Note: the PDK is modified. The flow below ran on ASAP7 with modified .lib files, in which the cells' delays, pin capacitances and power were randomly rescaled. The results are therefore not those of the original ASAP7. The other PDK files (.lef, .gds, wire RC) are unchanged.

[config.mk]
export PLATFORM = asap7
export DESIGN_NAME = pattern_busy_sequencer
export DESIGN_NICKNAME = d
export VERILOG_FILES = /design/src/rtl/pattern_busy_sequencer.sv
export SDC_FILE = /design/constraint.sdc
export NUM_CORES = 1
export LEC_CHECK = 0
export BC_NLDM_LIB_FILES = /design/modified/asap7sc7p5t_AO_RVT_FF_nldm_211120.lib /design/modified/asap7sc7p5t_INVBUF_RVT_FF_nldm_220122.lib /design/modified/asap7sc7p5t_OA_RVT_FF_nldm_211120.lib /design/modified/asap7sc7p5t_SIMPLE_RVT_FF_nldm_211120.lib /design/modified/asap7sc7p5t_SEQ_RVT_FF_nldm_220123.lib
export CELL_PAD_IN_SITES_DETAIL_PLACEMENT = 2
export CELL_PAD_IN_SITES_GLOBAL_PLACEMENT = 2
export CORE_MARGIN = 1.5
export CORE_UTILIZATION = 38
export CORNER = BC
export CTS_CLUSTER_DIAMETER = 10
export DETAILED_ROUTE_END_ITERATION = 12
export DONT_BUFFER_PORTS = 1
export GPL_ROUTABILITY_DRIVEN = 1
export PLACE_DENSITY_LB_ADDON = 0.1
export SYNTH_ARGS = -nofsm -noshare
export SYNTH_HDL_FRONTEND = slang
export SYNTH_SLANG_ARGS = --single-unit
[constraint.sdc]
# times in ps, capacitances in fF
create_clock -name clock -period 450 [get_ports clock]
set_input_delay 0 -clock clock [delete_from_list [all_inputs] [get_ports clock]]
set_output_delay 0 -clock clock [all_outputs]
set_load 0.5 [all_outputs]
[src/rtl/pattern_busy_sequencer.sv]
// Two-pass scheduler for the best-1-of-5 zone sorter in the ccLUT pattern finder.
// Pass 1 captures the first CLCT. Pass 2 marks busy every zone whose candidate
// key lies within BSY_HW of the first CLCT's key, then captures the second CLCT.
//
// Ports:
//   clock, reset_n            system clock, asynchronous active-low reset
//   start                     one-cycle run request, ignored unless idle
//   bsy_ext, zone_vld         forced busy mask / candidate-present mask, latched at start
//   zone_key0..zone_key4      per-zone candidate full keys, latched at start
//   best_pat/key/subkey/bsy   sorter result
//   sort_bsy                  registered busy mask driven to the sorter
//   seq_busy                  sequencer not idle
//   clct1_*, clct2_*          first and second CLCT
//   done                      one-cycle pulse, clct outputs final
module pattern_busy_sequencer #(
  parameter int unsigned PATB     = 6,
  parameter int unsigned KEYB     = 8,
  parameter int unsigned SUBKEYB  = 10,
  parameter int unsigned SORT_LAT = 1,
  parameter int unsigned BSY_HW   = 7
) (
  input  logic               clock,
  input  logic               reset_n,
  input  logic               start,
  input  logic [4:0]         bsy_ext,
  input  logic [4:0]         zone_vld,
  input  logic [KEYB-1:0]    zone_key0,
  input  logic [KEYB-1:0]    zone_key1,
  input  logic [KEYB-1:0]    zone_key2,
  input  logic [KEYB-1:0]    zone_key3,
  input  logic [KEYB-1:0]    zone_key4,
  input  logic [PATB-1:0]    best_pat,
  input  logic [KEYB-1:0]    best_key,
  input  logic [SUBKEYB-1:0] best_subkey,
  input  logic               best_bsy,
  output logic [4:0]         sort_bsy,
  output logic               seq_busy,
  output logic               clct1_vld,
  output logic [PATB-1:0]    clct1_pat,
  output logic [KEYB-1:0]    clct1_key,
  output logic [SUBKEYB-1:0] clct1_subkey,
  output logic               clct2_vld,
  output logic [PATB-1:0]    clct2_pat,
  output logic [KEYB-1:0]    clct2_key,
  output logic [SUBKEYB-1:0] clct2_subkey,
  output logic               done
);

  typedef enum logic [1:0] {StIdle, StPass1, StPass2} state_e;

  localparam logic [2:0]    CntInit = 3'(SORT_LAT - 1);
  localparam logic [KEYB:0] BsyHw   = (KEYB + 1)'(BSY_HW);

  state_e                  state_q, state_d;
  logic [2:0]              cnt_q, cnt_d;
  logic [4:0]              sort_bsy_q, sort_bsy_d;
  logic [4:0]              bsy_ext_l_q, bsy_ext_l_d;
  logic [4:0]              zone_vld_l_q, zone_vld_l_d;
  logic [4:0][KEYB-1:0]    zone_key_l_q, zone_key_l_d;
  logic [4:0][KEYB-1:0]    zone_key_in;
  logic                    clct1_vld_q, clct1_vld_d, clct2_vld_q, clct2_vld_d;
  logic [PATB-1:0]         clct1_pat_q, clct1_pat_d, clct2_pat_q, clct2_pat_d;
  logic [KEYB-1:0]         clct1_key_q, clct1_key_d, clct2_key_q, clct2_key_d;
  logic [SUBKEYB-1:0]      clct1_sub_q, clct1_sub_d, clct2_sub_q, clct2_sub_d;
  logic                    done_q, done_d;
  logic [KEYB:0]           key_diff [5];
  logic [KEYB:0]           key_mag  [5];
  logic [4:0]              near_mask;
  logic                    cap_vld;

  assign zone_key_in = {zone_key4, zone_key3, zone_key2, zone_key1, zone_key0};
  assign cap_vld     = (best_pat != '0) && !best_bsy;

  // Zero-extend both keys so the difference is a (KEYB+1)-bit two's-complement
  // value; taking its magnitude gives a distance with no wrap at the key ends.
  always_comb begin
    near_mask = '0;
    for (int i = 0; i < 5; i++) begin
      key_diff[i]  = {1'b0, zone_key_l_q[i]} - {1'b0, best_key};
      key_mag[i]   = key_diff[i][KEYB] ? (~key_diff[i] + 1'b1) : key_diff[i];
      near_mask[i] = zone_vld_l_q[i] && (key_mag[i] <= BsyHw);
    end
  end

  always_comb begin
    state_d      = state_q;
    cnt_d        = cnt_q;
    sort_bsy_d   = sort_bsy_q;
    bsy_ext_l_d  = bsy_ext_l_q;
    zone_vld_l_d = zone_vld_l_q;
    zone_key_l_d = zone_key_l_q;
    clct1_vld_d  = clct1_vld_q;
    clct1_pat_d  = clct1_pat_q;
    clct1_key_d  = clct1_key_q;
    clct1_sub_d  = clct1_sub_q;
    clct2_vld_d  = clct2_vld_q;
    clct2_pat_d  = clct2_pat_q;
    clct2_key_d  = clct2_key_q;
    clct2_sub_d  = clct2_sub_q;
    done_d       = 1'b0;
    case (state_q)
      StIdle: begin
        if (start) begin
          bsy_ext_l_d  = bsy_ext;
          zone_vld_l_d = zone_vld;
          zone_key_l_d = zone_key_in;
          sort_bsy_d   = bsy_ext;
          clct1_vld_d  = 1'b0;
          clct2_vld_d  = 1'b0;
          cnt_d        = CntInit;
          state_d      = StPass1;
        end
      end
      StPass1: begin
        if (cnt_q != 3'd0) begin
          cnt_d = cnt_q - 3'd1;
        end else begin
          clct1_vld_d = cap_vld;
          clct1_pat_d = best_pat;
          clct1_key_d = best_key;
          clct1_sub_d = best_subkey;
          if (!cap_vld) begin
            // No first CLCT: a second pass cannot find anything either.
            clct2_vld_d = 1'b0;
            clct2_pat_d = '0;
            clct2_key_d = '0;
            clct2_sub_d = '0;
            done_d      = 1'b1;
            sort_bsy_d  = '0;
            state_d     = StIdle;
          end else begin
            sort_bsy_d = bsy_ext_l_q | near_mask;
            cnt_d      = CntInit;
            state_d    = StPass2;
          end
        end
      end
      StPass2: begin
        if (cnt_q != 3'd0) begin
          cnt_d = cnt_q - 3'd1;
        end else begin
          clct2_vld_d = cap_vld;
          clct2_pat_d = best_pat;
          clct2_key_d = best_key;
          clct2_sub_d = best_subkey;
          done_d      = 1'b1;
          sort_bsy_d  = '0;
          state_d     = StIdle;
        end
      end
      default: state_d = StIdle;
    endcase
  end

  always_ff @(posedge clock or negedge reset_n) begin
    if (!reset_n) begin
      state_q      <= StIdle;
      cnt_q        <= '0;
      sort_bsy_q   <= '0;
      bsy_ext_l_q  <= '0;
      zone_vld_l_q <= '0;
      zone_key_l_q <= '0;
      clct1_vld_q  <= 1'b0;
      clct1_pat_q  <= '0;
      clct1_key_q  <= '0;
      clct1_sub_q  <= '0;
      clct2_vld_q  <= 1'b0;
      clct2_pat_q  <= '0;
      clct2_key_q  <= '0;
      clct2_sub_q  <= '0;
      done_q       <= 1'b0;
    end else begin
      state_q      <= state_d;
      cnt_q        <= cnt_d;
      sort_bsy_q   <= sort_bsy_d;
      bsy_ext_l_q  <= bsy_ext_l_d;
      zone_vld_l_q <= zone_vld_l_d;
      zone_key_l_q <= zone_key_l_d;
      clct1_vld_q  <= clct1_vld_d;
      clct1_pat_q  <= clct1_pat_d;
      clct1_key_q  <= clct1_key_d;
      clct1_sub_q  <= clct1_sub_d;
      clct2_vld_q  <= clct2_vld_d;
      clct2_pat_q  <= clct2_pat_d;
      clct2_key_q  <= clct2_key_d;
      clct2_sub_q  <= clct2_sub_d;
      done_q       <= done_d;
    end
  end

  assign sort_bsy     = sort_bsy_q;
  assign seq_busy     = (state_q != StIdle);
  assign clct1_vld    = clct1_vld_q;
  assign clct1_pat    = clct1_pat_q;
  assign clct1_key    = clct1_key_q;
  assign clct1_subkey = clct1_sub_q;
  assign clct2_vld    = clct2_vld_q;
  assign clct2_pat    = clct2_pat_q;
  assign clct2_key    = clct2_key_q;
  assign clct2_subkey = clct2_sub_q;
  assign done         = done_q;

endmodule

[asap7_excerpts/config.mk]
# From asap7/config.mk (excerpt)
# The design's config.mk overrides what is set with ?=.
export DONT_USE_CELLS          = *x1p*_ASAP7* *xp*_ASAP7*
export DONT_USE_CELLS          += SDF* ICG*
export IO_PLACER_H             ?= M4
export IO_PLACER_V             ?= M5
export PLACE_DENSITY ?= 0.60
export MIN_ROUTING_LAYER       ?= M2
export MIN_CLK_ROUTING_LAYER   ?= M4
export MAX_ROUTING_LAYER       ?= M7
[asap7_excerpts/tech.lef]
# From asap7/lef/asap7_tech_1x_201209.lef (excerpt)
LAYER M1
  TYPE ROUTING ;
  DIRECTION VERTICAL ;
  PITCH 0.036 ;
  WIDTH 0.018 ;
END M1
LAYER M2
  TYPE ROUTING ;
  DIRECTION HORIZONTAL ;
  WIDTH 0.018 ;
  PITCH 0.045 0.036 ;
END M2
LAYER M3
  TYPE ROUTING ;
  DIRECTION VERTICAL ;
  PITCH 0.036 ;
  WIDTH 0.018 ;
END M3
LAYER M4
  TYPE ROUTING ;
  DIRECTION HORIZONTAL ;
  PITCH 0.048 ;
  WIDTH 0.024 ;
END M4
LAYER M5
  TYPE ROUTING ;
  DIRECTION VERTICAL ;
  PITCH 0.048 ;
  WIDTH 0.024 ;
END M5
LAYER M6
  TYPE ROUTING ;
  DIRECTION HORIZONTAL ;
  PITCH 0.064 ;
  WIDTH 0.032 ;
END M6
LAYER M7
  TYPE ROUTING ;
  DIRECTION VERTICAL ;
  PITCH 0.064 ;
  WIDTH 0.032 ;
  TYPE ROUTING ;
  DIRECTION VERTICAL ;
END M7
# From asap7/lef/asap7sc7p5t_28_R_1x_220121a.lef (excerpt)
SITE asap7sc7p5t
  CLASS CORE ;
  SIZE 0.054 BY 0.270 ;
END asap7sc7p5t
[asap7_excerpts/setRC.tcl]
# From asap7/setRC.tcl (excerpt)
# kohm/um and fF/um, for estimates until the routed wires are extracted.
set_layer_rc -layer M2 -resistance 4.62311E-02 -capacitance 1.84542E-01
set_layer_rc -layer M3 -resistance 3.63251E-02 -capacitance 1.53955E-01
set_layer_rc -layer M4 -resistance 2.03083E-02 -capacitance 1.89434E-01
set_layer_rc -layer M5 -resistance 1.93005E-02 -capacitance 1.71593E-01
set_layer_rc -layer M6 -resistance 1.18619E-02 -capacitance 1.76146E-01
set_layer_rc -layer M7 -resistance 1.25311E-02 -capacitance 1.47030E-01
set_wire_rc -signal -resistance 3.23151E-02 -capacitance 1.73323E-01
set_wire_rc -clock -resistance 5.13971E-02 -capacitance 1.44549E-01
[asap7_excerpts/modified/cells.lib]
/* modified .lib (not the original values) */
/* An excerpt, not the whole library; the values are the modified ones that the flow read. It holds,
   for a selection of cell families, the type with the most total area after synthesis of the first
   run. It also covers part of the worst setup path after layout of the first run. Some of that
   path's arcs have their delay table, with only the index points near the path's slews and loads.
   Where several tables fit an arc's edges, the slowest sets its delay; tables that set no delay on
   this path are left out. Further tables are examples, with their first few index points only. All
   files have the units and conditions of the first. Everything else is left out. */
/* /design/modified/asap7sc7p5t_AO_RVT_FF_nldm_211120.lib (modified) */
library (asap7sc7p5t_AO_RVT_FF_nldm_211120) {
  delay_model : table_lookup;
  capacitive_load_unit (1,ff);
  leakage_power_unit : "1pW";
  time_unit : "1ps";
  voltage_unit : "1V";
  nom_voltage : 0.77;
  lu_table_template (delay_template_7x7_x1) {
    variable_1 : input_net_transition;
    variable_2 : total_output_net_capacitance;
  }
  power_lut_template (power_template_7x7_x1) {
    variable_1 : input_transition_time;
    variable_2 : total_output_net_capacitance;
  }
  cell (AO21x1_ASAP7_75t_R) {
    area : 0.08748;
    leakage_power () {
      value : 43.468;
    }
    pin (Y) {
      direction : output;
      function : "(A1 * A2) + (B)";
      internal_power () {
        related_pin : "B";
        when : "(!A1 * !A2)";
        rise_power (power_template_7x7_x1) {
          index_1 ("5, 10, 20");
          index_2 ("0.72, 1.44");
          values ( \
            "0.153212, 0.16042", \
            "0.145856, 0.151787", \
            "0.141548, 0.146925" \
          );
        }
      }
    }
    pin (A1) {
      direction : input;
      capacitance : 0.911412;
    }
    pin (A2) {
      direction : input;
      capacitance : 0.932234;
    }
    pin (B) {
      direction : input;
      capacitance : 0.932661;
    }
  }
  cell (AO221x1_ASAP7_75t_R) {
    area : 0.1458;
    pin (Y) {
      direction : output;
      function : "(A1 * A2) + (B1 * B2) + (C)";
      timing () {
        related_pin : "C";
        timing_sense : positive_unate;
        timing_type : combinational;
        when : "(A1 * !A2 * B1 * !B2)";
        cell_fall (delay_template_7x7_x1) {
          index_1 ("10, 20");
          index_2 ("0.72, 1.44");
          values ( \
            "33.3757, 37.2639", \
            "36.7928, 40.67" \
          );
        }
      }
    }
    pin (A1) {
      direction : input;
      capacitance : 0.770865;
    }
    pin (A2) {
      direction : input;
      capacitance : 0.720612;
    }
    pin (B1) {
      direction : input;
      capacitance : 0.838539;
    }
    pin (B2) {
      direction : input;
      capacitance : 0.790251;
    }
    pin (C) {
      direction : input;
      capacitance : 0.785586;
    }
  }
}
/* /design/modified/asap7sc7p5t_INVBUF_RVT_FF_nldm_220122.lib (modified) */
library (asap7sc7p5t_INVBUF_RVT_FF_nldm_211120) {
  lu_table_template (delay_template_7x7_x1) {
    variable_1 : input_net_transition;
    variable_2 : total_output_net_capacitance;
  }
  cell (BUFx2_ASAP7_75t_R) {
    area : 0.0729;
    leakage_power () {
      value : 82.6297;
    }
    pin (Y) {
      direction : output;
      function : "A";
      timing () {
        related_pin : "A";
        timing_sense : positive_unate;
        timing_type : combinational;
        cell_rise (delay_template_7x7_x1) {
          index_1 ("5, 10");
          index_2 ("1.44, 2.88, 5.76");
          values ( \
            "17.3246, 20.4468, 25.9833", \
            "19.4062, 22.5206, 28.0604" \
          );
        }
      }
    }
    pin (A) {
      direction : input;
      capacitance : 0.721303;
    }
  }
  cell (INVx1_ASAP7_75t_R) {
    area : 0.04374;
    leakage_power () {
      value : 19.5697;
    }
    pin (Y) {
      direction : output;
      function : "!A";
      timing () {
        related_pin : "A";
        timing_sense : negative_unate;
        timing_type : combinational;
        cell_fall (delay_template_7x7_x1) {
          index_1 ("20, 40, 80, 160");
          index_2 ("0.72, 1.44");
          values ( \
            "10.7156, 14.6307", \
            "13.4655, 18.744", \
            "16.7128, 23.796", \
            "20.2231, 29.6711" \
          );
        }
      }
    }
    pin (A) {
      direction : input;
      capacitance : 0.772599;
    }
  }
}
/* /design/modified/asap7sc7p5t_OA_RVT_FF_nldm_211120.lib (modified) */
library (asap7sc7p5t_OA_RVT_FF_nldm_211120) {
  lu_table_template (delay_template_7x7_x1) {
    variable_1 : input_net_transition;
    variable_2 : total_output_net_capacitance;
  }
  cell (OA211x2_ASAP7_75t_R) {
    area : 0.11664;
    pin (Y) {
      direction : output;
      function : "(A1 * B * C) + (A2 * B * C)";
      timing () {
        related_pin : "B";
        timing_sense : positive_unate;
        timing_type : combinational;
        when : "(A1 * A2 * C)";
        cell_fall (delay_template_7x7_x1) {
          index_1 ("10, 20, 40");
          index_2 ("1.44, 2.88");
          values ( \
            "26.6114, 29.4295", \
            "29.6766, 32.4987", \
            "36.4975, 39.2879" \
          );
        }
      }
    }
    pin (A1) {
      direction : input;
      capacitance : 0.708927;
    }
    pin (A2) {
      direction : input;
      capacitance : 0.747249;
    }
    pin (B) {
      direction : input;
      capacitance : 0.572492;
    }
    pin (C) {
      direction : input;
      capacitance : 0.585912;
    }
  }
  cell (OA21x2_ASAP7_75t_R) {
    area : 0.10206;
    leakage_power () {
      value : 67.484;
    }
    pin (Y) {
      direction : output;
      function : "(A1 * B) + (A2 * B)";
    }
    pin (A1) {
      direction : input;
      capacitance : 0.810048;
    }
    pin (A2) {
      direction : input;
      capacitance : 0.849522;
    }
    pin (B) {
      direction : input;
      capacitance : 0.833581;
    }
  }
}
/* /design/modified/asap7sc7p5t_SIMPLE_RVT_FF_nldm_211120.lib (modified) */
library (asap7sc7p5t_SIMPLE_RVT_FF_nldm_250407) {
  lu_table_template (delay_template_7x7) {
    variable_1 : input_net_transition;
    variable_2 : total_output_net_capacitance;
  }
  power_lut_template (power_template_7x7) {
    variable_1 : input_transition_time;
    variable_2 : total_output_net_capacitance;
  }
  cell (AND3x1_ASAP7_75t_R) {
    area : 0.08748;
    cell_leakage_power : 55.4548;
    leakage_power () {
      value : 55.4548;
    }
    pin (Y) {
      direction : output;
      function : "(A * B * C)";
      timing () {
        related_pin : "A";
        timing_sense : positive_unate;
        timing_type : combinational;
        cell_rise (delay_template_7x7) {
          index_1 ("5, 10, 20");
          index_2 ("0.72, 1.44");
          values ( \
            "27.0981, 31.5023", \
            "29.2585, 33.6381", \
            "33.5408, 37.9434" \
          );
        }
      }
    }
    pin (A) {
      direction : input;
      capacitance : 0.862385;
    }
    pin (B) {
      direction : input;
      capacitance : 0.80843;
    }
    pin (C) {
      direction : input;
      capacitance : 0.85195;
    }
  }
  cell (MAJx2_ASAP7_75t_R) {
    area : 0.13122;
    cell_leakage_power : 59.5724;
    leakage_power () {
      value : 59.5724;
    }
    pin (Y) {
      direction : output;
      function : "(A * B) + (A * C) + (B * C)";
      timing () {
        related_pin : "C";
        timing_sense : positive_unate;
        timing_type : combinational;
        when : "(!A * B)";
        cell_fall (delay_template_7x7) {
          index_1 ("10, 20, 40");
          index_2 ("1.44, 2.88, 5.76, 11.52");
          values ( \
            "24.3743, 27.3493, 32.2656, 40.846", \
            "27.2319, 30.2006, 35.1195, 43.7037", \
            "31.8417, 34.8895, 39.897, 48.5527" \
          );
        }
      }
    }
    pin (A) {
      direction : input;
      capacitance : 0.910923;
    }
    pin (B) {
      direction : input;
      capacitance : 1.72597;
    }
    pin (C) {
      direction : input;
      capacitance : 1.48634;
    }
  }
  cell (NAND2x1_ASAP7_75t_R) {
    area : 0.08748;
    cell_leakage_power : 42.3532;
    leakage_power () {
      value : 42.3532;
    }
    pin (Y) {
      direction : output;
      function : "(!A) + (!B)";
      timing () {
        related_pin : "A";
        timing_sense : negative_unate;
        timing_type : combinational;
        cell_rise (delay_template_7x7) {
          index_1 ("5, 10, 20");
          index_2 ("0.72, 1.44");
          values ( \
            "9.07328, 11.4159", \
            "10.991, 13.3476", \
            "14.3843, 17.1884" \
          );
        }
      }
    }
    pin (A) {
      direction : input;
      capacitance : 1.18688;
    }
    pin (B) {
      direction : input;
      capacitance : 1.1886;
    }
  }
  cell (NOR2x1_ASAP7_75t_R) {
    area : 0.08748;
    cell_leakage_power : 22.9365;
    leakage_power () {
      value : 22.9365;
    }
    pin (Y) {
      direction : output;
      function : "(!A * !B)";
      timing () {
        related_pin : "A";
        timing_sense : negative_unate;
        timing_type : combinational;
        cell_rise (delay_template_7x7) {
          index_1 ("10, 20");
          index_2 ("0.72, 1.44");
          values ( \
            "10.1218, 12.587", \
            "12.1074, 15.0466" \
          );
        }
      }
      internal_power () {
        related_pin : "B";
        rise_power (power_template_7x7) {
          index_1 ("5, 10, 20");
          index_2 ("0.72, 1.44");
          values ( \
            "0.559466, 0.572395", \
            "0.545091, 0.555813", \
            "0.542551, 0.547991" \
          );
        }
      }
    }
    pin (A) {
      direction : input;
      capacitance : 1.18749;
    }
    pin (B) {
      direction : input;
      capacitance : 1.20357;
    }
  }
  cell (OR2x2_ASAP7_75t_R) {
    area : 0.08748;
    cell_leakage_power : 93.9831;
    leakage_power () {
      value : 93.9831;
    }
    pin (Y) {
      direction : output;
      function : "(A) + (B)";
    }
    pin (A) {
      direction : input;
      capacitance : 0.849696;
    }
    pin (B) {
      direction : input;
      capacitance : 0.846622;
    }
  }
  cell (OR5x1_ASAP7_75t_R) {
    area : 0.11664;
    pin (Y) {
      direction : output;
      function : "(A) + (B) + (C) + (D) + (E)";
      timing () {
        related_pin : "C";
        timing_sense : positive_unate;
        timing_type : combinational;
        cell_fall (delay_template_7x7) {
          index_1 ("10, 20");
          index_2 ("1.44, 2.88");
          values ( \
            "54.1723, 62.415", \
            "57.0394, 65.2782" \
          );
        }
      }
    }
    pin (A) {
      direction : input;
      capacitance : 0.839663;
    }
    pin (B) {
      direction : input;
      capacitance : 0.773267;
    }
    pin (C) {
      direction : input;
      capacitance : 0.770302;
    }
    pin (D) {
      direction : input;
      capacitance : 0.770902;
    }
    pin (E) {
      direction : input;
      capacitance : 0.831241;
    }
  }
  cell (TIEHIx1_ASAP7_75t_R) {
    area : 0.04374;
    cell_leakage_power : 0.441071;
    leakage_power () {
      value : 0.441071;
    }
    pin (H) {
      direction : output;
      function : "1";
    }
  }
  cell (XNOR2x2_ASAP7_75t_R) {
    area : 0.16038;
    cell_leakage_power : 71.0079;
    leakage_power () {
      value : 71.0079;
    }
    pin (Y) {
      direction : output;
      function : "(A * B) + (!A * !B)";
      timing () {
        related_pin : "A";
        timing_sense : non_unate;
        timing_type : combinational;
        cell_rise (delay_template_7x7) {
          index_1 ("5, 10");
          index_2 ("1.44, 2.88");
          values ( \
            "21.5647, 23.9228", \
            "22.7663, 25.13" \
          );
        }
      }
    }
    pin (A) {
      direction : input;
      capacitance : 1.23375;
    }
    pin (B) {
      direction : input;
      capacitance : 1.15635;
    }
  }
}
/* /design/modified/asap7sc7p5t_SEQ_RVT_FF_nldm_220123.lib (modified) */
library (asap7sc7p5t_SEQ_RVT_FF_nldm_220123) {
  lu_table_template (delay_template_7x7) {
    variable_1 : input_net_transition;
    variable_2 : total_output_net_capacitance;
  }
  power_lut_template (passive_power_template_7x1) {
    variable_1 : input_transition_time;
  }
  cell (DFFASRHQNx1_ASAP7_75t_R) {
    area : 0.37908;
    leakage_power () {
      value : 137.283;
    }
    pin (QN) {
      direction : output;
      function : "IQN";
      timing () {
        related_pin : "CLK";
        timing_sense : non_unate;
        timing_type : rising_edge;
        cell_fall (delay_template_7x7) {
          index_1 ("10, 20, 40");
          index_2 ("1.44, 2.88, 5.76");
          values ( \
            "49.1141, 56.5046, 67.7721", \
            "52.3855, 59.7859, 71.0541", \
            "57.2372, 64.6269, 75.9042" \
          );
        }
      }
    }
    pin (CLK) {
      direction : input;
      capacitance : 0.608814;
      internal_power () {
        when : "(!D * !RESETN * !SETN * !QN)";
        rise_power (passive_power_template_7x1) {
          index_1 ("5, 10");
          values ( \
            "0.398055, 0.392295" \
          );
        }
      }
    }
    pin (D) {
      direction : input;
      capacitance : 0.754349;
    }
    pin (RESETN) {
      direction : input;
      capacitance : 0.97152;
    }
    pin (SETN) {
      direction : input;
      capacitance : 1.409;
    }
    ff (IQN,IQNN) {
      clear : "!SETN";
      clocked_on : "CLK";
      next_state : "!D";
      preset : "!RESETN";
    }
  }
}
The following results are with the modified .lib, not the original.
### After elaboration in Yosys (flattened, before gate mapping)

Cells that the tools add are included.

* add/sub/neg operators: 11
* $lt $le $gt $ge: 5
* eq/ne operators: 8
* mux-type cells: 42
* bitwise operators: 7
* reduce and logical (&&, ||, !) cells: 22

Operator list (count)
* $add 9x1->9 const B: 5
* $le 9x3->1 const B: 5
* $mux 9: 5
* $not 9->9: 5
* $sub 8x8->9: 5
* $mux 10: 3
* $mux 8: 3
* $mux 5: 4
* $pmux 10 s2: 1
* $mux 6: 3
* $pmux 8 s2: 1
* $pmux 5 s3: 1
* $mux 3: 4
* $pmux 6 s2: 1
* $reduce_and 4->1: 3
* $ne 2x2->1 const B: 5
* $pmux 3 s3: 1
* $mux 2: 4
* $mux 1: 7
* $logic_and 1x1->1: 6
* $pmux 2 s3: 1
* $reduce_and 3->1: 2
* $reduce_bool 2->1: 3
* $reduce_bool 3->1: 2
* 13 further kinds: 15

* register bits: 111
* input bits: 78
* output and inout bits: 57
* logic and storage cells: 114

### Depth between registers and ports, before layout

Gate-level depths: netlist of the first run.

* depth in word-level cells: 10
* mapped depth: 15
* depth with buffers taken out: 13

### Worst setup path before layout of the first run

OpenSTA, ideal clock, no wires.

* path type: flip-flop to flip-flop
* start point: register zone_key_l_q[18] in the netlist's numbering
* end point: register sort_bsy_q[2], in the netlist sort_bsy[2]
* library setup time: 17.9 ps
* data arrival time: 451.8 ps
* data required time: 432.1 ps
* path slack: -19.7 ps
* stages on the path, launching flop included: 14
* path buffers: 0
* clock period less this slack: 469.7 ps
* path through: DFFASRHQNx1 AND2x2 AO31x2 MAJx2 MAJx2 FAx1 INVx1 MAJx2 MAJx2 OR5x1 AO211x2 AO221x1 OA211x2 NOR2x1

* cells in the longest elaborated chain, start to end: 10

Ends and longest elaborated chain
* start: declaration: line 59 `logic [4:0][KEYB-1:0] zone_key_l_q, zone_key_l_d;`
* start signal: assignment: line 178 `zone_key_l_q <= zone_key_l_d;`
* $sub 8x8->9 (*): line 79 `key_diff[i] = {1'b0, zone_key_l_q[i]} - {1'b0, best_key};`
* $not 9->9: line 80 `key_mag[i] = key_diff[i][KEYB] ? (~key_diff[i] + 1'b1) : key_diff[i];`
* $add 9x1->9: line 80
* $mux 9 (*): line 80
* $le 9x3->1 (*): line 81 `near_mask[i] = zone_vld_l_q[i] && (key_mag[i] <= BsyHw);`
* $logic_and 1x1->1 (*): line 81
* $or 5x5->5 (*): line 132 `sort_bsy_d = bsy_ext_l_q | near_mask;`
* $mux 5 (*): line 122 `if (!cap_vld) begin`
* $mux 5 (*): line 115 `if (cnt_q != 3'd0) begin`
* $pmux 5 s3 (*): line 101 `case (state_q)`
* end signal: assignment: line 175 `sort_bsy_q <= sort_bsy_d;`
* end: declaration: line 56 `logic [4:0] sort_bsy_q, sort_bsy_d;`

Mark *: on every way between the ends. The rest lies on a longest branch, timed or not. The select of a mux whose other input is x is not followed.
A chain may end at the register's enable or synchronous reset.

### Worst setup path in the final report of the first run

* start point: register zone_key_l_q[17] in the netlist's numbering
* end point: register sort_bsy_q[2], in the netlist sort_bsy[2]

The elaborated chain is that of the path after synthesis.

### Cells and area after synthesis of the first run, for the excerpt's cell types

Instances and area
* DFFASRHQNx1: count 111, area of all instances 42.078 µm²
* AO21x1: count 89, area of all instances 7.786 µm²
* NOR2x1: count 78, area of all instances 6.823 µm²
* XNOR2x2: count 32, area of all instances 5.132 µm²
* INVx1: count 83, area of all instances 3.630 µm²
* AND3x1: count 38, area of all instances 3.324 µm²
* BUFx2: count 36, area of all instances 2.624 µm²
* OA21x2: count 20, area of all instances 2.041 µm²
* OR2x2: count 23, area of all instances 2.012 µm²
* MAJx2: count 14, area of all instances 1.837 µm²
* NAND2x1: count 19, area of all instances 1.662 µm²
* AO221x1: count 9, area of all instances 1.312 µm²
* OA211x2: count 11, area of all instances 1.283 µm²
* OR5x1: count 4, area of all instances 0.467 µm²
* TIEHIx1: count 1, area of all instances 0.044 µm²
* other types (30): count 180, area of all instances 21.987 µm²
* all cells: count 748, area of all instances 104.043 µm²

### Slew, load and delay along the final worst setup path of the first run

Extracted parasitics: loads include the wires, and delays are computed at the effective capacitance, not at the whole load.

* path type: flip-flop to flip-flop
* launch clock arrival: 76.2 ps

Arcs
* DFFASRHQNx1: pins CLK to QN, edge in and out rise to fall, input wire delay 0.0 ps, slew at the input 39.3 ps, fanout 4, load capacitance 4.46 fF, cell delay 70.3 ps
* AO22x2: pins A2 to Y, edge in and out fall to fall, input wire delay 0.7 ps, slew at the input 42.8 ps, fanout 1, load capacitance 2.05 fF, cell delay 41.0 ps
* AO31x2: pins A3 to Y, edge in and out fall to fall, input wire delay 0.3 ps, slew at the input 16.0 ps, fanout 2, load capacitance 1.93 fF, cell delay 27.5 ps
* MAJx2: pins A to Y, edge in and out fall to fall, input wire delay 0.2 ps, slew at the input 12.6 ps, fanout 1, load capacitance 1.61 fF, cell delay 24.9 ps
* MAJx2: pins C to Y, edge in and out fall to fall, input wire delay 0.1 ps, slew at the input 10.8 ps, fanout 2, load capacitance 3.48 fF, cell delay 28.5 ps
* FAx1: pins CI to CON, edge in and out fall to rise, input wire delay 0.2 ps, slew at the input 17.5 ps, fanout 2, load capacitance 2.05 fF, cell delay 28.4 ps
* INVx1: pins A to Y, edge in and out rise to fall, input wire delay 0.1 ps, slew at the input 54.5 ps, fanout 1, load capacitance 0.95 fF, cell delay 16.5 ps
* MAJx2: pins A to Y, edge in and out fall to fall, input wire delay 0.0 ps, slew at the input 21.6 ps, fanout 1, load capacitance 1.68 fF, cell delay 28.2 ps
* MAJx2: pins C to Y, edge in and out fall to fall, input wire delay 0.2 ps, slew at the input 11.9 ps, fanout 2, load capacitance 2.21 fF, cell delay 26.4 ps
* OR5x1: pins C to Y, edge in and out fall to fall, input wire delay 0.2 ps, slew at the input 13.8 ps, fanout 2, load capacitance 2.48 fF, cell delay 61.1 ps
* AO211x2: pins A2 to Y, edge in and out fall to fall, input wire delay 0.1 ps, slew at the input 35.2 ps, fanout 1, load capacitance 1.07 fF, cell delay 32.1 ps
* AO221x1: pins C to Y, edge in and out fall to fall, input wire delay 0.1 ps, slew at the input 11.5 ps, fanout 1, load capacitance 0.67 fF, cell delay 33.6 ps
* OA211x2: pins B to Y, edge in and out fall to fall, input wire delay 0.1 ps, slew at the input 13.7 ps, fanout 1, load capacitance 1.25 fF, cell delay 27.3 ps
* NOR2x1: pins A to Y, edge in and out fall to rise, input wire delay 0.1 ps, slew at the input 10.4 ps, fanout 1, load capacitance 0.86 fF, cell delay 10.6 ps

* data arrival time: 535.2 ps
* data required time: 510.1 ps
* path slack: -25.1 ps

The following results are with the modified .lib, not the original.
==> results.toml, run 1 <==
[global_route]
grt_use_total_pct = 8.989
grt_first_pass_wirelength_mm = 4.430
pin_count_of_the_biggest_net_entering_global_routing = 112
grt_overflow = 0
grt_pass1_vias = 7919

[detailed_routing]
dr_total_vias = 9156
detail_route.wirelength_mm = 3.366
drt_iter0_markers = 252
final_routed_drc_violation_total = 0
route.antenna.remaining_nets = 0
wl_per_cell_um = 2.484
drt_pre_antenna_iters = 4
route.detailed.vias_per_inst = 6.757

[synthesis]
synth_seq_cells = 111
cells_taking_the_most_area_after_synthesis = "DFFASRHQNx1_ASAP7_75t_R (40%), AO21x1_ASAP7_75t_R (7.5%), NOR2x1_ASAP7_75t_R (6.6%)"
ys_seq_area_share_pct = 40.44
synth_top_cell_by_area = "DFFASRHQNx1_ASAP7_75t_R"
synth_common_cells = "DFFASRHQNx1_ASAP7_75t_R (111), AO21x1_ASAP7_75t_R (89), INVx1_ASAP7_75t_R (83), NOR2x1_ASAP7_75t_R (78), AND3x1_ASAP7_75t_R (38)"
netlist-cell-type-count = 45
ys_async_sr_fraction_pct = 100.0
post_synth_inst_count = 748
synthDominantCellAreaShare_pct = 40.44
synthesis.area_um2 = 104.0
syn_avg_cell_area_um2 = 0.1391
synthesis.yosys.warnings = 1
top_count_cell_post_synth = "DFFASRHQNx1_ASAP7_75t_R"
synthFlopType = "DFFASRHQNx1_ASAP7_75t_R"

[worst_hold_path]
hold_depth = 5
worstHoldStart = "best_key[7]"
timing.hold.worst_endpoint = "sort_bsy[1]$_DFFE_PN0P_"
holdCritPathClass = "in -> reg"

[cells_and_area]
final_layout_size_suffix_gt1_share_pct = 50.61
final_util_pct = 52.96
filler_cell_count = 1895
area_growth_syn_to_layout_pct = 36.27
stdcell_count = 1355
final_nets = 1310
antennaDiodeCount = 0

[sta]
post-route-min-period_ps = 475.1
skew_ps = 6.094
fmax_mhz = 2105
post-route-period-util_pct = 105.6
layout_setup_ws_ps = -25.14
rsz0062_at_grt = "yes"
hold-worst-slack_ps = 1.136
finalSetupViolCount = 1
max_slew_margin_pct = 5.898
report.final.hold_viol_count = 0
worst_max_slew_pin_slew_ps = 301.1
slew_viol_final = 0

[critical_path]
cp_max_fo = 4
reg2reg_from = "zone_key_l_q[17]$_DFFE_PN0P_"
worst_setup_path_start_kind = "register"
path_class = "reg -> reg"
r2r_end = "sort_bsy[2]$_DFFE_PN0P_"
critical_path.endpoint_type = "register"
rr_worst_depth = 13
regToRegSetupSlack_ps = -25
cp.arrival_ps = 535
critical_path_required_ps = 510

[floorplan]
die_h_um = 19.55
design.core.area_um2 = 267.7
initial_standard_cell_utilization_of_the_core_pct = 38.87
die_area_um2 = 382.0
die-width_um = 19.55
row_count = 60
io_pins = 135

[clock_network]
cts_tree = "built"
cts_root_buffer = "BUFx4_ASAP7_75t_R"
h-tree-depth = 3
source_to_sink_clock_delay_at_the_later_pin_of_the_worst_skew_pair_ps = 79
inserted_clock_buffers = 9
clock_tree.buffer_depth = 2
cts_num_sinks = 111
cts.reportedPaths.clkPinSlew_ps = 42

[pwr]
pwr_cell_area_nw_per_um2 = 23130
static_leak_nw = 53.93
totalPowerFinal_mw = 3.279
peakVddDrop_mv = 9.230

[job]
drv.max_cap_violation_count = 0

[placed_design]
dpl_worst_slack_ps = -18.52
placed_cells = 947
portBuffers = 0
place.detailed.hpwl_mm = 1.830
replace_congestion = 0.5316

[run_status]
run_status = "finished with violations"
violated_checks = "setup timing"
[cells by family (layout without fill, tap and decap cells)]
logic type,after synthesis,in the layout,share of synthesized area [%]
and+or+nand+nor,244,244,21.48
AOI/OAI and AO/OA,190,190,20.24
buffers and inverters,131,508,7.161
DFF,111,111,40.44
xor gates and xnor gates,55,55,8.478
adders and majority gates,16,16,2.158
other,1,111,0.04204
[metal layers]
layer	track usage [%]	vias up	wire length, um
M7	0	-	0
M6	0	0	0
M5	2.092	0	88
M4	2.557	80	248
M3	18.89	492	1777
M2	20.12	5224	1252
M1	-	3360	-
[metrics by stage]
stage,TNS [ps],cell area (um2)
finish,-25.14,141.8
global route,-38.84,141.8
CTS,-22.83,127.6
detailed placement,-18.52,110.3
global placement,-7.990,110.3
floorplan,-12.47,108.9
[registers in the layout (all words and copies together) (netlist names)]
| name | flops |
|---|---|
| clct2_vld | 1 |
| done | 1 |
| clct1_vld | 1 |
| state_q | 2 |
| clct1_pat | 6 |
| clct2_pat | 6 |
| cnt_q | 3 |
| sort_bsy | 5 |
| clct2_key | 8 |
| clct1_key | 8 |
| bsy_ext_l_q | 5 |
| zone_vld_l_q | 5 |
| zone_key_l_q | 40 |
| clct1_subkey | 10 |
| clct2_subkey | 10 |
[worst max-delay path, cell delays in order, from the launching register on]
cell	delay, ps
DFFASRHQNx1_ASAP7_75t_R	70
AO22x2_ASAP7_75t_R	41
AO31x2_ASAP7_75t_R	28
MAJx2_ASAP7_75t_R	25
MAJx2_ASAP7_75t_R	28
FAx1_ASAP7_75t_R	28
INVx1_ASAP7_75t_R	17
MAJx2_ASAP7_75t_R	28
MAJx2_ASAP7_75t_R	26
OR5x1_ASAP7_75t_R	61
AO211x2_ASAP7_75t_R	32
AO221x1_ASAP7_75t_R	34
OA211x2_ASAP7_75t_R	27
NOR2x1_ASAP7_75t_R	11
[worst max-delay path by stage]
stage	slack, ps	cells past startpoint	endpoint	startpoint
after floorplan	-12	13	sort_bsy[2]$_DFFE_PN0P_	zone_key_l_q[18]$_DFFE_PN0P_
after global placement	-8	13	sort_bsy[2]$_DFFE_PN0P_	zone_key_l_q[18]$_DFFE_PN0P_
after detailed placement	-19	13	sort_bsy[2]$_DFFE_PN0P_	zone_key_l_q[18]$_DFFE_PN0P_
after CTS	-23	13	sort_bsy[2]$_DFFE_PN0P_	zone_key_l_q[17]$_DFFE_PN0P_
after global routing	-39	13	sort_bsy[2]$_DFFE_PN0P_	zone_key_l_q[17]$_DFFE_PN0P_
final	-25	13	sort_bsy[2]$_DFFE_PN0P_	zone_key_l_q[17]$_DFFE_PN0P_
[power breakdown]
part           switching, mW  internal, mW
registers              0.209         0.698
clock network          0.179         0.102
logic                  0.900          1.19
[layout by cell type, fill, tap and decap left out, types with 9 or more instances in the layout]
| cell type | count |
|---|---|
| XOR2x2_ASAP7_75t_R | 23 |
| OR2x2_ASAP7_75t_R | 23 |
| AND3x1_ASAP7_75t_R | 36 |
| TIEHIx1_ASAP7_75t_R | 111 |
| BUFx2_ASAP7_75t_R | 388 |
| BUFx4_ASAP7_75t_R | 9 |
| AO21x2_ASAP7_75t_R | 19 |
| OR3x1_ASAP7_75t_R | 12 |
| AO21x1_ASAP7_75t_R | 89 |
| AND2x2_ASAP7_75t_R | 36 |
| AND4x1_ASAP7_75t_R | 16 |
| OA211x2_ASAP7_75t_R | 11 |
| NOR2x1_ASAP7_75t_R | 78 |
| NAND2x1_ASAP7_75t_R | 19 |
| OA21x2_ASAP7_75t_R | 20 |
| AO221x1_ASAP7_75t_R | 9 |
| MAJx2_ASAP7_75t_R | 14 |
| BUFx3_ASAP7_75t_R | 15 |
| DFFASRHQNx1_ASAP7_75t_R | 111 |
| INVx1_ASAP7_75t_R | 83 |
| XNOR2x2_ASAP7_75t_R | 32 |
[timing repair]
item / 4_1_cts / 5_1_grt
hold buffers: 195 / 195
setup endpoints to repair: 1 / 1
hold endpoints to repair: 220 / 86
setup buffers: 2 / 0
pin swaps: 3 / 0
[layout make-up]
type	count	area [um2]	share of cell area, %
clock buffer	10	1.152	0.8124
clock inverter	6	1.560	1.100
inverter	85	3.776	2.664
multi-input combinational	505	54.62	38.52
sequential	111	42.08	29.68
tap	120	3.499	2.468
tie	111	4.855	3.425
timing repair buffer	407	30.24	21.33
Note: power is estimated with default switching activity, not from simulation.
==> inputs of run 2 (changes only) <==
ABC_CLOCK_PERIOD_IN_PS = 511   (was default)
CORE_MARGIN = 1.2   (was 1.5)
CORE_UTILIZATION = 42   (was 38)
clock period = 511 ps   (was 450 ps; I/O delays follow)
The following results are with the modified .lib, not the original.
==> run 2 against run 1 <==
The flow still finishes with violations (setup timing). Maximum frequency decreased by 7.6%. Via count increased by 5.5%. Cell count decreased by 1.8%. Sequential cell count unchanged. Wire length increased by 18%. Critical path depth unchanged. Worst setup slack improved by 22 ps. Critical endpoint unchanged. First-iteration DRC count decreased by 29%. Die area decreased by 14%. Non-clock buffer count decreased by 19.
==> results.toml, run 2 (synthesized netlist as in run 1, its figures left out) <==
[pwr]
switching_power_mw = 1.188
share_seq_of_total_power_pct = 27.8
peakVddDrop_mv = 5.605
pwr_cell_area_nw_per_um2 = 20850
netSwitchingFraction_pct = 40.69
power.share.combinational_pct = 63.6
totalPowerFinal_mw = 2.921
static_leak_nw = 52.59
internal_power_consumption_mw = 1.732
clock_network_power_share_pct = 8.6

[global_route]
grt_use_total_pct = 10.60
grt_first_pass_wirelength_mm = 4.431
grt_overflow = 0
pin_count_of_the_biggest_net_entering_global_routing = 112
grt_pass1_vias = 8052

[floorplan]
initial_standard_cell_utilization_of_the_core_pct = 43.17
design.core.area_um2 = 241.0
row_count = 57
io_pins = 135
die-width_um = 18.14
die_area_um2 = 329.0
die_h_um = 18.14

[critical_path]
rr_worst_depth = 13
worst_setup_path_start_kind = "register"
cp.arrival_ps = 574
critical_path_required_ps = 571
cp_max_fo = 4
regToRegSetupSlack_ps = -3
path_class = "reg -> reg"
r2r_end = "sort_bsy[2]$_DFFE_PN0P_"
critical_path.endpoint_type = "register"
reg2reg_from = "zone_key_l_q[18]$_DFFE_PN0P_"

[sta]
skew_ps = 7.372
tns_ps = -3.092
max_slew_margin_pct = 18.08
post-route-period-util_pct = 100.6
worst_max_slew_pin_slew_ps = 262.1
post-route-min-period_ps = 514.1
fmax_mhz = 1945
layout_setup_ws_ps = -3.092
finalSetupViolCount = 1
slew_viol_final = 0
report.final.hold_viol_count = 0

[clock_network]
source_to_sink_clock_delay_at_the_later_pin_of_the_worst_skew_pair_ps = 79
inserted_clock_buffers = 9
cts_tree = "built"
clock_tree.buffer_depth = 2
cts_num_sinks = 111
h-tree-depth = 3
cts_root_buffer = "BUFx4_ASAP7_75t_R"
cts.reportedPaths.clkPinSlew_ps = 42

[detailed_routing]
wl_per_cell_um = 2.976
final_routed_drc_violation_total = 0
detail_route.wirelength_mm = 3.958
drt_iter0_markers = 179
dr_total_vias = 9660
drt_pre_antenna_iters = 4
route.antenna.remaining_nets = 0
route.detailed.vias_per_inst = 7.263

[cells_and_area]
filler_cell_count = 1787
final_util_pct = 58.12
top_register = "zone_key_l_q"
flip_flop_count_of_the_largest_register_all_copies_and_words_added = 40
area_growth_syn_to_layout_pct = 34.63
antennaDiodeCount = 0
regArea_um2 = 42.08
final_layout_size_suffix_gt1_share_pct = 49.75
final_nets = 1291
mostFrequentLayoutCell = "BUFx2_ASAP7_75t_R"
multi_input_area_um2 = 54.60
top_library_cells_by_usage_in_the_layout_fill_and_taps_aside = "BUFx2_ASAP7_75t_R (381), DFFASRHQNx1_ASAP7_75t_R (111), TIEHIx1_ASAP7_75t_R (111), AO21x1_ASAP7_75t_R (89), INVx1_ASAP7_75t_R (83)"

[worst_hold_path]
hold_depth = 5
timing.hold.worst_endpoint = "bsy_ext_l_q[0]$_DFFE_PN0P_"
holdCritPathClass = "in -> reg"
worstHoldStart = "bsy_ext[0]"

[run_status]
violated_checks = "setup timing"
run_status = "finished with violations"

[placed_design]
dpl_worst_slack_ps = 23.77
place.detailed.hpwl_mm = 1.778
portBuffers = 0
replace_congestion = 0.5355

[job]
drv.max_cap_violation_count = 0
[run 2: layer usage]
layer	GRT usage [%]	wire (um)	vias up
M1	-	-	3322
M2	21.51	1309	5510
M3	24.53	2190	735
M4	2.836	354	93
M5	2.267	104	0
M6	0	0	0
M7	0	0	-
[run 2: timing repair]
| item | CTS | global route |
|---|---|---|
| endpoints found under the hold margin | 220 | 87 |
| setup buffers | 0 | 0 |
| hold buffers | 192 | 191 |
[run 2: metrics by stage]
stage / hold slack (ps) / area, um2 / instances
floorplan: -19.78 / 108.9 / 858
global placement: -12.72 / 109.2 / 931
detailed placement: -12.72 / 109.2 / 931
CTS: -59.03 / 126.1 / 1139
global route: -1.213 / 140.1 / 1330
finish: 2.170 / 140.1 / 1330
[run 2: worst max-delay path by stage]
stage          slack, ps  cells past startpoint                          from                       to
4_1_cts               14                     13  zone_key_l_q[18]$_DFFE_PN0P_  sort_bsy[2]$_DFFE_PN0P_
5_1_grt               -7                     13  zone_key_l_q[18]$_DFFE_PN0P_  sort_bsy[2]$_DFFE_PN0P_
6_report              -3                     13  zone_key_l_q[18]$_DFFE_PN0P_  sort_bsy[2]$_DFFE_PN0P_
3_5_place_dp          24                     13  zone_key_l_q[18]$_DFFE_PN0P_  sort_bsy[2]$_DFFE_PN0P_
2_1_floorplan         41                     13  zone_key_l_q[18]$_DFFE_PN0P_  sort_bsy[2]$_DFFE_PN0P_
3_3_place_gp          35                     13  zone_key_l_q[18]$_DFFE_PN0P_  sort_bsy[2]$_DFFE_PN0P_
[run 2: final cells by class]
| type | count | area share, % |
|---|---|---|
| tie | 111 | 3.466 |
| timing repair buffer | 388 | 20.47 |
| multi-input combinational | 505 | 38.98 |
| inverter | 85 | 2.696 |
| sequential | 111 | 30.04 |
| tap | 114 | 2.373 |
| clock inverter | 6 | 1.145 |
| clock buffer | 10 | 0.8223 |
[run 2: power by group through the flow]
stage | clock network, mW | registers [mW] | logic [mW]
after floorplan | 0 | 0.761 | 1.40
after detailed placement | 0 | 0.806 | 1.45
after global placement | 0 | 0.802 | 1.42
after global routing | 0.258 | 0.821 | 1.91
after CTS | 0.246 | 0.796 | 1.64
final | 0.251 | 0.813 | 1.86
[run 2: critical path: stages (launching register included)]
cell and delay, ps:
DFFASRHQNx1_ASAP7_75t_R 72, AND2x2_ASAP7_75t_R 47, AO31x2_ASAP7_75t_R 31, MAJx2_ASAP7_75t_R 26
MAJx2_ASAP7_75t_R 29, FAx1_ASAP7_75t_R 31, INVx1_ASAP7_75t_R 23, MAJx2_ASAP7_75t_R 30
MAJx2_ASAP7_75t_R 27, OR5x1_ASAP7_75t_R 66, AO211x2_ASAP7_75t_R 33, AO221x1_ASAP7_75t_R 35
OA211x2_ASAP7_75t_R 29, NOR2x1_ASAP7_75t_R 13
==> inputs of run 3 (changes only) <==
CORE_MARGIN = 1   (was 1.2)
SKIP_LAST_GASP = 1   (was default)
The following results are with the modified .lib, not the original.
==> run 3 against run 2 <==
The run now ends clean. Sequential share of layout area up 0.11 points. Sequential power about the same. Clock power about the same. Non-clock buffer count down 4. Register-to-register slack better by 5 ps. Worst setup slack better by 5.3 ps. Critical path type unchanged. Largest cell class unchanged. Largest power group unchanged.
==> results.toml, run 3 (synthesized netlist as in run 1, its figures left out) <==
[job]
drv.max_cap_violation_count = 0

[cells_and_area]
top_register = "zone_key_l_q"
stdcell_count = 1326
antennaDiodeCount = 0
final_layout_size_suffix_gt1_share_pct = 49.59
filler_cell_count = 1795
area_growth_syn_to_layout_pct = 34.15
final_util_pct = 57.91
final_nets = 1287
top_library_cells_by_usage_in_the_layout_fill_and_taps_aside = "BUFx2_ASAP7_75t_R (377), DFFASRHQNx1_ASAP7_75t_R (111), TIEHIx1_ASAP7_75t_R (111), AO21x1_ASAP7_75t_R (89), INVx1_ASAP7_75t_R (83)"
final_design_area_no_fill_um2 = 139.6
mostFrequentLayoutCell = "BUFx2_ASAP7_75t_R"
flip_flop_count_of_the_largest_register_all_copies_and_words_added = 40
multi_input_area_um2 = 54.60
regArea_um2 = 42.08

[placed_design]
portBuffers = 0
replace_congestion = 0.5345
dpl_worst_slack_ps = 22.25
place.detailed.hpwl_mm = 1.745
placed_cells = 931
placedInstanceArea_um2 = 109.2

[critical_path]
cpMostUsedCell = "MAJx2_ASAP7_75t_R"
critical_path_required_ps = 573
cp.arrival_ps = 571
cp_max_fo = 4
path_class = "reg -> reg"
critical-path-max-stage-delay_ps = 74
worst_path_max_delay_cell = "DFFASRHQNx1_ASAP7_75t_R"
critical_path.endpoint_type = "register"
worst_setup_path_start_kind = "register"
path_cells = "AND2x2 > AO31x2 > MAJx2 > MAJx2 > FAx1 > INVx1 > MAJx2 > MAJx2 > OR5x1 > AO211x2 > AO221x1 > OA211x2 > NOR2x1"

[pwr]
pwr_cell_area_nw_per_um2 = 20810
static_leak_nw = 52.39
totalPowerFinal_mw = 2.905
peakVddDrop_mv = 5.732

[global_route]
grt_pass1_vias = 8059
grt.m2_usage_pct = 22.48
grt_first_pass_wirelength_mm = 4.434
grt_use_m4_pct = 2.697
globalRoute.busiestLayer = "M3"
grt_use_total_pct = 10.90
grt_overflow = 0
m3_usage_pct = 25.12
pin_count_of_the_biggest_net_entering_global_routing = 112

[sta]
post-route-min-period_ps = 508.8
fmax_mhz = 1965
worst_max_slew_pin_slew_ps = 314.6
post-route-period-util_pct = 99.57
skew_ps = 7.904
max_slew_margin_pct = 1.695
slew_viol_final = 0
finalSetupViolCount = 0
report.final.hold_viol_count = 0
layout_setup_ws_ps = 2.220

[clock_network]
post-cts-setup-buffers = 0
clock_tree.buffer_depth = 2
cts.reportedPaths.clkPinSlew_ps = 44
cts_num_sinks = 111
inserted_clock_buffers = 9
cts_tree = "built"
cts_root_buffer = "BUFx4_ASAP7_75t_R"
source_to_sink_clock_delay_at_the_later_pin_of_the_worst_skew_pair_ps = 78
h-tree-depth = 3

[floorplan]
row_count = 57
io_pins = 135
initial_standard_cell_utilization_of_the_core_pct = 43.17
design.core.area_um2 = 241.0
die_h_um = 17.74
die_area_um2 = 314.7
die-width_um = 17.74

[detailed_routing]
drt_iter0_markers = 169
drt_pre_antenna_iters = 4
route.detailed.vias_per_inst = 7.155
final_routed_drc_violation_total = 0
route.antenna.remaining_nets = 0
dr_total_vias = 9488
detail_route.wirelength_mm = 3.804
wl_per_cell_um = 2.869

[run_status]
run_status = "finished, final reports clean"

[worst_hold_path]
holdCritPathClass = "in -> reg"
[run 3: cell count changes in the layout (fill, tap and decap cells not counted), sizes merged]
| cell | previous run | this run |
|---|---|---|
| BUF | 398 | 394 |
| CKINVDC | 4 | 3 |
| INV | 87 | 88 |
[run 3: what timing repair did]
item                                    in CTS  in global routing
endpoints found under the hold margin      220                 89
endpoints found under the setup margin       0                  0
hold buffers                               192                187
[run 3: path summary, 6_finish.rpt]
| path | startpoint | to | slack [ps] | cells past startpoint |
|---|---|---|---|---|
| max | zone_key_l_q[18]$_DFFE_PN0P_ | sort_bsy[2]$_DFFE_PN0P_ | 2 | 13 |
| min | best_key[7] | sort_bsy[1]$_DFFE_PN0P_ | 0.7 | 5 |
| max reg2reg | zone_key_l_q[18]$_DFFE_PN0P_ | sort_bsy[2]$_DFFE_PN0P_ | 2 | 13 |
| min reg2reg | cnt_q[1]$_DFFE_PN0P_ | cnt_q[1]$_DFFE_PN0P_ | 56 | 1 |
| max in group asynchronous | reset_n | zone_key_l_q[18]$_DFFE_PN0P_ | 415 | 5 |
| min in group asynchronous | reset_n | clct2_pat[1]$_DFFE_PN0P_ | 6 | 5 |
[run 3: final cells by class]
class / instances / area share (%)
multi-input cells: 505 / 39.12
flip-flops and latches: 111 / 30.15
repair buffers: 384 / 20.34
tie cells: 111 / 3.479
inverters: 85 / 2.706
well taps: 114 / 2.382
clock inverters: 6 / 1.003
clock buffers: 10 / 0.8252
[run 3: layer usage]
metal / routed length [um] / vias to the layer above
M1: - / 3315
M3: 2097 / 662
M7: 0 / -
M5: 95 / 0
M6: 0 / 0
M2: 1305 / 5433
M4: 306 / 78
[run 3: worst max-delay path: cells and delay by family (launching register included)]
| family | cells | cell delay (ps) |
|---|---|---|
| fa+ha+maj | 5 | 144 |
| simple gates | 3 | 126 |
| compound gates | 4 | 126 |
| flops | 1 | 74 |
| buf+inv | 1 | 23 |
[run 3: power by group]
part | switching [mW] | internal (mW)
clock | 0.160 | 0.0903
combinational | 0.817 | 1.03
sequential | 0.197 | 0.614
[run 3: through the flow]
| stage | hold WS (ps) | TNS, ps |
|---|---|---|
| 6_report | 0.6621 | 0 |
| 5_1_grt | -0.5528 | -6.765 |
| 2_1_floorplan | -19.78 | 0 |
| 3_5_place_dp | -12.38 | 0 |
| 4_1_cts | -59.11 | 0 |
| 3_3_place_gp | -12.56 | 0 |
